--- src/rtl/inst_seq_pkg.sv ---
// -----------------------------------------------------------------------------
// inst_seq_pkg
// Shared definitions for the PE instruction sequencer:
//   - instruction word width and opcode field position
//   - the NOP opcode value
//   - default buffer depth and read / write-back latencies
//   - sequencer state encoding
//   - helper that says whether an instruction touches the data memory
// -----------------------------------------------------------------------------
package inst_seq_pkg;

    localparam int INST_WIDTH = 32;

    // Instruction layout: [31:24] opcode, [23:16] src2, [15:8] src1, [7:0] dst
    localparam int OPC_MSB = 31;
    localparam int OPC_LSB = 24;

    localparam logic [7:0] NOP_OPCODE = 8'h00;

    localparam int DEF_IM_ADDR_WIDTH = 6;
    localparam int DEF_RD_LAT        = 1;
    localparam int DEF_WB_LAT        = 5;

    typedef enum logic [1:0] {
        ST_IDLE,
        ST_RUN,
        ST_DRAIN
    } seq_state_t;

    // A NOP still occupies an issue slot but never reads or writes memory.
    function automatic logic is_active_op(input logic [INST_WIDTH-1:0] word);
        return word[OPC_MSB:OPC_LSB] != NOP_OPCODE;
    endfunction

endpackage

--- src/rtl/inst_seq_dly.sv ---
// -----------------------------------------------------------------------------
// inst_seq_dly
// Single-bit shift register used to time memory strobes relative to inst_v.
//   clk   in   clock
//   rst   in   asynchronous active-high clear of every stage
//   din   in   bit entering stage 1
//   dout  out  bit after DEPTH clock edges
// -----------------------------------------------------------------------------
module inst_seq_dly #(
    parameter int DEPTH = 1
) (
    input  logic clk,
    input  logic rst,
    input  logic din,
    output logic dout
);

    logic [DEPTH-1:0] stages;

    // A one-stage line cannot use the concatenation form (it would slice
    // below bit 0), so it gets its own branch.
    generate
        if (DEPTH == 1) begin : g_single
            always_ff @(posedge clk or posedge rst) begin
                if (rst) begin
                    stages <= '0;
                end else begin
                    stages <= din;
                end
            end
        end else begin : g_multi
            always_ff @(posedge clk or posedge rst) begin
                if (rst) begin
                    stages <= '0;
                end else begin
                    stages <= {stages[DEPTH-2:0], din};
                end
            end
        end
    endgenerate

    assign dout = stages[DEPTH-1];

endmodule

--- src/rtl/inst_seq.sv ---
// -----------------------------------------------------------------------------
// inst_seq
// Instruction sequencer in front of the PE data memory. A program is streamed
// into a small buffer while idle, then replayed loop_num times at one
// instruction per cycle. rden / wben follow each non-NOP instruction after
// RD_LAT / WB_LAT cycles to match the memory read and ALU write-back pipes.
//   clk, rst    clock, asynchronous active-high reset
//   prog_clr    clear program length and overflow (idle only)
//   inst_in_v   load strobe for inst_in (idle only)
//   inst_in     program word
//   exec_start  start pulse (idle only)
//   loop_num    loop count captured at start, 0 means 1
//   inst_v      instruction valid to data memory
//   inst        instruction to data memory, holds when inst_v is low
//   rden        data memory read enable
//   wben        data memory write-back enable
//   busy        running or draining
//   done        one-cycle completion pulse
//   prog_len    number of stored instructions
//   overflow    sticky: a load was attempted with the buffer full
// -----------------------------------------------------------------------------
module inst_seq
    import inst_seq_pkg::*;
#(
    parameter int IM_ADDR_WIDTH = DEF_IM_ADDR_WIDTH,
    parameter int RD_LAT        = DEF_RD_LAT,
    parameter int WB_LAT        = DEF_WB_LAT
) (
    input  logic                    clk,
    input  logic                    rst,
    input  logic                    prog_clr,
    input  logic                    inst_in_v,
    input  logic [INST_WIDTH-1:0]   inst_in,
    input  logic                    exec_start,
    input  logic [7:0]              loop_num,
    output logic                    inst_v,
    output logic [INST_WIDTH-1:0]   inst,
    output logic                    rden,
    output logic                    wben,
    output logic                    busy,
    output logic                    done,
    output logic [IM_ADDR_WIDTH:0]  prog_len,
    output logic                    overflow
);

    localparam int                 DEPTH      = 1 << IM_ADDR_WIDTH;
    localparam logic [IM_ADDR_WIDTH:0] FULL_LEN = (IM_ADDR_WIDTH + 1)'(DEPTH);
    localparam logic [7:0]         DRAIN_LAST = 8'(WB_LAT);

    seq_state_t               state;
    seq_state_t               next_state;
    logic                     done_next;
    logic [IM_ADDR_WIDTH-1:0] pc;
    logic [7:0]               loops_left;
    logic [7:0]               drain_cnt;
    logic                     start_ok;
    logic                     load_en;
    logic                     buf_we;
    logic                     wrap;
    logic                     last_read;
    logic                     issue_nop_free;

    (* ram_style = "distributed" *)
    logic [INST_WIDTH-1:0] prog_mem [DEPTH];

    // A start that is accepted owns the cycle: loads and clears are only
    // honoured while the sequencer stays idle, so prog_len is stable for the
    // whole run.
    assign start_ok  = (state == ST_IDLE) && exec_start && (prog_len != '0);
    assign load_en   = (state == ST_IDLE) && !start_ok;
    assign buf_we    = load_en && !prog_clr && inst_in_v && (prog_len != FULL_LEN);
    assign wrap      = ({1'b0, pc} == (prog_len - 1'b1));
    assign last_read = wrap && (loops_left == 8'd1);
    assign busy      = (state != ST_IDLE);

    assign issue_nop_free = inst_v && is_active_op(inst);

    // Next-state logic. DRAIN lasts WB_LAT+1 cycles starting on the cycle
    // of the final inst_v, so it ends right after that instruction's wben
    // slot and done lands on the first idle cycle.
    always_comb begin
        next_state = state;
        done_next  = 1'b0;
        case (state)
            ST_IDLE: begin
                if (exec_start) begin
                    if (prog_len != '0) begin
                        next_state = ST_RUN;
                    end else begin
                        done_next = 1'b1;
                    end
                end
            end
            ST_RUN: begin
                if (last_read) begin
                    next_state = ST_DRAIN;
                end
            end
            ST_DRAIN: begin
                if (drain_cnt == DRAIN_LAST) begin
                    next_state = ST_IDLE;
                    done_next  = 1'b1;
                end
            end
            default: begin
                next_state = ST_IDLE;
            end
        endcase
    end

    // State register and registered completion pulse.
    always_ff @(posedge clk or posedge rst) begin
        if (rst) begin
            state <= ST_IDLE;
            done  <= 1'b0;
        end else begin
            state <= next_state;
            done  <= done_next;
        end
    end

    // Program counter, loop counter and drain timer.
    always_ff @(posedge clk or posedge rst) begin
        if (rst) begin
            pc         <= '0;
            loops_left <= '0;
            drain_cnt  <= '0;
        end else begin
            case (state)
                ST_IDLE: begin
                    if (start_ok) begin
                        pc         <= '0;
                        loops_left <= (loop_num == 8'd0) ? 8'd1 : loop_num;
                    end
                    drain_cnt <= '0;
                end
                ST_RUN: begin
                    if (wrap) begin
                        pc         <= '0;
                        loops_left <= loops_left - 8'd1;
                    end else begin
                        pc <= pc + 1'b1;
                    end
                    drain_cnt <= '0;
                end
                ST_DRAIN: begin
                    drain_cnt <= drain_cnt + 8'd1;
                end
                default: begin
                    drain_cnt <= '0;
                end
            endcase
        end
    end

    // Synchronous buffer read. The read register is the inst output itself,
    // so inst_v trails the RUN cycle that issued the read by one cycle and
    // inst simply keeps its value when nothing is read.
    always_ff @(posedge clk or posedge rst) begin
        if (rst) begin
            inst_v <= 1'b0;
            inst   <= '0;
        end else begin
            inst_v <= (state == ST_RUN);
            if (state == ST_RUN) begin
                inst <= prog_mem[pc];
            end
        end
    end

    // Program length and overflow bookkeeping; clear beats a same-cycle load.
    always_ff @(posedge clk or posedge rst) begin
        if (rst) begin
            prog_len <= '0;
            overflow <= 1'b0;
        end else if (load_en) begin
            if (prog_clr) begin
                prog_len <= '0;
                overflow <= 1'b0;
            end else if (inst_in_v) begin
                if (prog_len == FULL_LEN) begin
                    overflow <= 1'b1;
                end else begin
                    prog_len <= prog_len + 1'b1;
                end
            end
        end
    end

    // Buffer storage has no reset; prog_len decides what is valid.
    always_ff @(posedge clk) begin
        if (buf_we) begin
            prog_mem[prog_len[IM_ADDR_WIDTH-1:0]] <= inst_in;
        end
    end

    inst_seq_dly #(.DEPTH(RD_LAT)) u_rd_dly (
        .clk  (clk),
        .rst  (rst),
        .din  (issue_nop_free),
        .dout (rden)
    );

    inst_seq_dly #(.DEPTH(WB_LAT)) u_wb_dly (
        .clk  (clk),
        .rst  (rst),
        .din  (issue_nop_free),
        .dout (wben)
    );

endmodule
--- config.mk ---
export PLATFORM = ihp-sg13g2
export DESIGN_NAME = inst_seq
export DESIGN_NICKNAME = d
export VERILOG_FILES = /design/src/rtl/inst_seq_pkg.sv /design/src/rtl/inst_seq_dly.sv /design/src/rtl/inst_seq.sv
export SDC_FILE = /design/constraint.sdc
export NUM_CORES = 2
export LEC_CHECK = 0
export BUFFER_PORTS_ARGS = -buffer_cell sg13g2_buf_4
export CAP_MARGIN = 20
export CORE_UTILIZATION = 35
export DETAILED_ROUTE_END_ITERATION = 8
export PLACE_DENSITY = 0.51
export SYNTH_ARGS = -nofsm -noshare
export SYNTH_HDL_FRONTEND = slang
export SYNTH_SLANG_ARGS = --single-unit
--- constraint.sdc ---
create_clock -name clk -period 1.7 [get_ports clk]
set_clock_uncertainty 0.2 [all_clocks]
set_input_delay 0.17 -clock clk [delete_from_list [all_inputs] [get_ports clk]]
set_output_delay 0.17 -clock clk [all_outputs]
set_load 0.1 [all_outputs]
==> flow_summary.json <==
{
  "floorplan.initialDensity": 0.352,
  "routed_wire_length_per_instance_um": 44.1,
  "crit_fanout": 8,
  "grt_start_max_net_pins": 17,
  "syn-mean-instance-area_um2": 27.2,
  "ctsRootBufferMaster": "sg13g2_buf_16",
  "fin_nets": 10311,
  "worst_slew_margin_rel": 0.830,
  "place.gp.congestion": 0.454,
  "vias_in_the_first_global_route": 67679,
  "detail_route.iter0.violations": 3262,
  "dieArea_mm2": 0.574,
  "fillers": 28323,
  "synth-warning-count": 1,
  "core_mm2": 0.518,
  "clock.fmax_ghz": 0.478,
  "cp_data_arrival_time_ns": 2.26,
  "clock_sink_count": 2119,
  "ys_seq_elements": 2119,
  "place.detailed.hpwl_um": 345000,
  "number_of_port_buffers": 89,
  "report.final.hold_viol_count": 0,
  "setup_slack_ns": -0.392,
  "post-route-period-util": 1.23,
  "r2r_setup_slack_ns": -0.39,
  "place.detailed.instances": 9590,
  "num_vias": 62467,
  "gr-total-overflow": 0,
  "count_of_placed_standard_cells_in_the_final_layout_fillers_left_out": 10325,
  "timing.setup.critical_path_class": "reg -> reg",
  "synth_cells": 6722,
  "worstPathBufferInverterCount": 7,
  "worst_hold_path_type": "reg -> reg",
  "cell_at_the_slowest_stage_of_the_critical_path": "sg13g2_nand4_1",
  "clockBufferDepth": 4,
  "maxSlewViolCount": 0,
  "viasPerCell": 6.05,
  "power.density_mw_per_mm2": 653,
  "finalSetupViolCount": 2064,
  "cts-buffers-inserted": 335,
  "antenna_found_initial": 13,
  "layout_min_cycle_time_ns": 2.09,
  "htree_num_levels": 6,
  "chipHeight_um": 757,
  "chipWidth_um": 757,
  "globalRouteTotalUtil": 0.0989,
  "area.growth.synth_to_final_pct": 29.8,
  "tap-cell-count": 0,
  "setup_tns_ns": -421.40,
  "latest_clock_arrival_within_the_worst_skew_pair_ns": 0.50,
  "total_iterations_of_the_first_detailed_routing_run": 5,
  "rsz_0062_raised_after_global_routing": "yes",
  "timing.critical_path.from_type": "register",
  "violated_checks": "fanout limit, setup timing",
  "status": "complete, but fails checks",
  "timing_worst_slew_pin_value_ns": 0.427,
  "layout_utilization": 0.457,
  "tritoncts_clock_tree": "built",
  "num_rows": 190,
  "max_cap_violations": 0,
  "route.antenna.remaining_nets": 0,
  "drcViolationCount": 0,
  "cpMostUsedCell": "sg13g2_buf_8",
  "timing.critical_path.max_delay_family": "buffers and inverters",
  "grt_first_pass_wirelength_um": 628000,
  "drv_fanout": 5,
  "critPathRequiredTime_ns": 1.87,
  "leakagePower_nw": 19700,
  "io_pins": 90,
  "ir_worst_vdd_uv": 15300,
  "ys_seq_area_frac": 0.568,
  "totalWireLength_um": 455000,
  "number_of_distinct_library_cells_after_synthesis": 34,
  "critical_path.max_stage_delay_ns": 0.21,
  "holdWs_ns": 0.103,
  "worstPathCellList": "or3_1, o21ai_1, nand4_1, buf_4, nand2b_1, buf_8, buf_8, nor2_2, buf_8, buf_8, buf_8, buf_16, mux2_1",
  "share_of_layout_cells_above_drive_strength_1": 0.160,
  "timing.critical_path.to_type": "register",
  "mappedNetlistArea_mm2": 0.183,
  "clk_pin_slew_worst_paths_ns": 0.03
}
routing by layer:
layer / GRT usage / vias to the layer above / wire length (um)
Metal1: - / 31860 / -
Metal2: 0.232 / 29743 / 238000
Metal3: 0.167 / 860 / 208000
Metal4: 0.00213 / 4 / 8620
Metal5: 0 / - / 10
cell usage in the layout (no fill, tap or decap), types with 18 or more instances in the layout:
master / count
sg13g2_buf_16: 624
sg13g2_buf_1: 758
sg13g2_nand4_1: 29
sg13g2_tiehi: 2048
sg13g2_a221oi_1: 51
sg13g2_nor2_2: 43
sg13g2_inv_1: 34
sg13g2_nand2_1: 79
sg13g2_nor2_1: 102
sg13g2_mux4_1: 448
sg13g2_nand2b_1: 178
sg13g2_dlygate4sd3_1: 78
sg13g2_a22oi_1: 103
sg13g2_nor3_1: 18
sg13g2_a21oi_1: 46
sg13g2_nor2b_1: 22
sg13g2_and2_1: 22
sg13g2_nand3_1: 66
sg13g2_or2_1: 22
sg13g2_buf_2: 257
sg13g2_dfrbpq_1: 2110
sg13g2_o21ai_1: 219
sg13g2_buf_4: 245
sg13g2_buf_8: 403
sg13g2_mux2_1: 2164
logic make-up after synthesis:
family          share of synthesized area
simple gates                       0.0327
compound gates                     0.0245
flops                               0.568
other cells                     0.0000397
buf+inv                            0.0635
mux                                 0.309
xor+xnor                          0.00151
worst register-to-register path, stage by stage (launching register included):
cell and delay, ns:
sg13g2_dfrbpq_2 0.18, sg13g2_or3_1 0.17, sg13g2_o21ai_1 0.14, sg13g2_nand4_1 0.21, sg13g2_buf_4 0.13, sg13g2_nand2b_1 0.11
sg13g2_buf_8 0.13, sg13g2_buf_8 0.08, sg13g2_nor2_2 0.09, sg13g2_buf_8 0.14, sg13g2_buf_8 0.11, sg13g2_buf_8 0.07
sg13g2_buf_16 0.06, sg13g2_mux2_1 0.15
flip-flops by register name, summed over array words and instances, names as in the netlist:
name / flops
done: 1
drain_cnt: 8
inst: 32
inst_v: 1
loops_left: 8
overflow: 1
pc: 6
prog_len: 7
prog_mem: 2048
state: 2
u_wb_dly.stages: 5
repair_timing:
action | in CTS | in global routing
endpoints found under the setup margin | 2070 | 2107
pin swaps | 108 | 105
hold buffers | 77 | 1
setup buffers | 152 | 158
hold endpoints to repair | 2043 | 1
gates resized for setup | 462 | 270
cell type report:
type                    count  area (um2)  share of cell area
flip-flops and latches   2119      104000               0.438
repair buffers           1974       32800               0.138
multi-input cells        3749       67600               0.285
clock buffers             391       17700              0.0747
tie cells                2048       14900              0.0627
inverters                  39         221            0.000934
diodes                      5        27.2            0.000115
synth_stat cells, drive strengths merged:
library cell	number	area share
tiehi	1	0.000040
xnor2	9	0.00072
and3	6	0.00042
a21o	7	0.00049
nand2b	180	0.0089
a221oi	51	0.0041
or4	8	0.00064
nor2	145	0.0063
nand2	92	0.0037
mux4	448	0.093
mux2	2173	0.22
dfrbpq	2119	0.57
o21ai	219	0.011
nand3	66	0.0033
xor2	10	0.00079
nand4	29	0.0017
or2	22	0.0011
nor2b	25	0.0012
buf	814	0.062
a21oi	60	0.0030
nor4	21	0.0013
nor3	27	0.0013
nand3b	3	0.00021
inv	39	0.0012
or3	5	0.00035
and4	12	0.00095
and2	28	0.0014
a22oi	103	0.0061
power by group:
| group | internal, W | switching [W] |
|---|---|---|
| combinational | 0.0191 | 0.0139 |
| clock | 0.0333 | 0.0166 |
| sequential | 0.0707 | 0.00121 |
stage by stage:
| step | instance area, um2 | setup slack (ns) | power [W] |
|---|---|---|---|
| after global placement | 209000 | -0.633 | 0.102 |
| final | 237000 | -0.392 | 0.155 |
| after detailed placement | 209000 | -0.716 | 0.102 |
| after global routing | 237000 | -0.515 | 0.159 |
| after CTS | 233000 | -0.423 | 0.154 |
| after floorplan | 198000 | -0.286 | 0.0921 |
worst paths after layout:
check,from,endpoint,cells after the start
max,prog_len[4]$_DFFE_PP0P_,prog_mem[16][19]$_DFFE_PP_,13
min,drain_cnt[0]$_DFF_PP0_,drain_cnt[0]$_DFF_PP0_,1
max reg2reg,prog_len[4]$_DFFE_PP0P_,prog_mem[16][19]$_DFFE_PP_,13
min reg2reg,drain_cnt[0]$_DFF_PP0_,drain_cnt[0]$_DFF_PP0_,1
max in group asynchronous,rst,inst[25]$_DFFE_PP0P_,5
min in group asynchronous,rst,loops_left[5]$_DFFE_PP0P_,4
(Power assumes the default switching activity.)
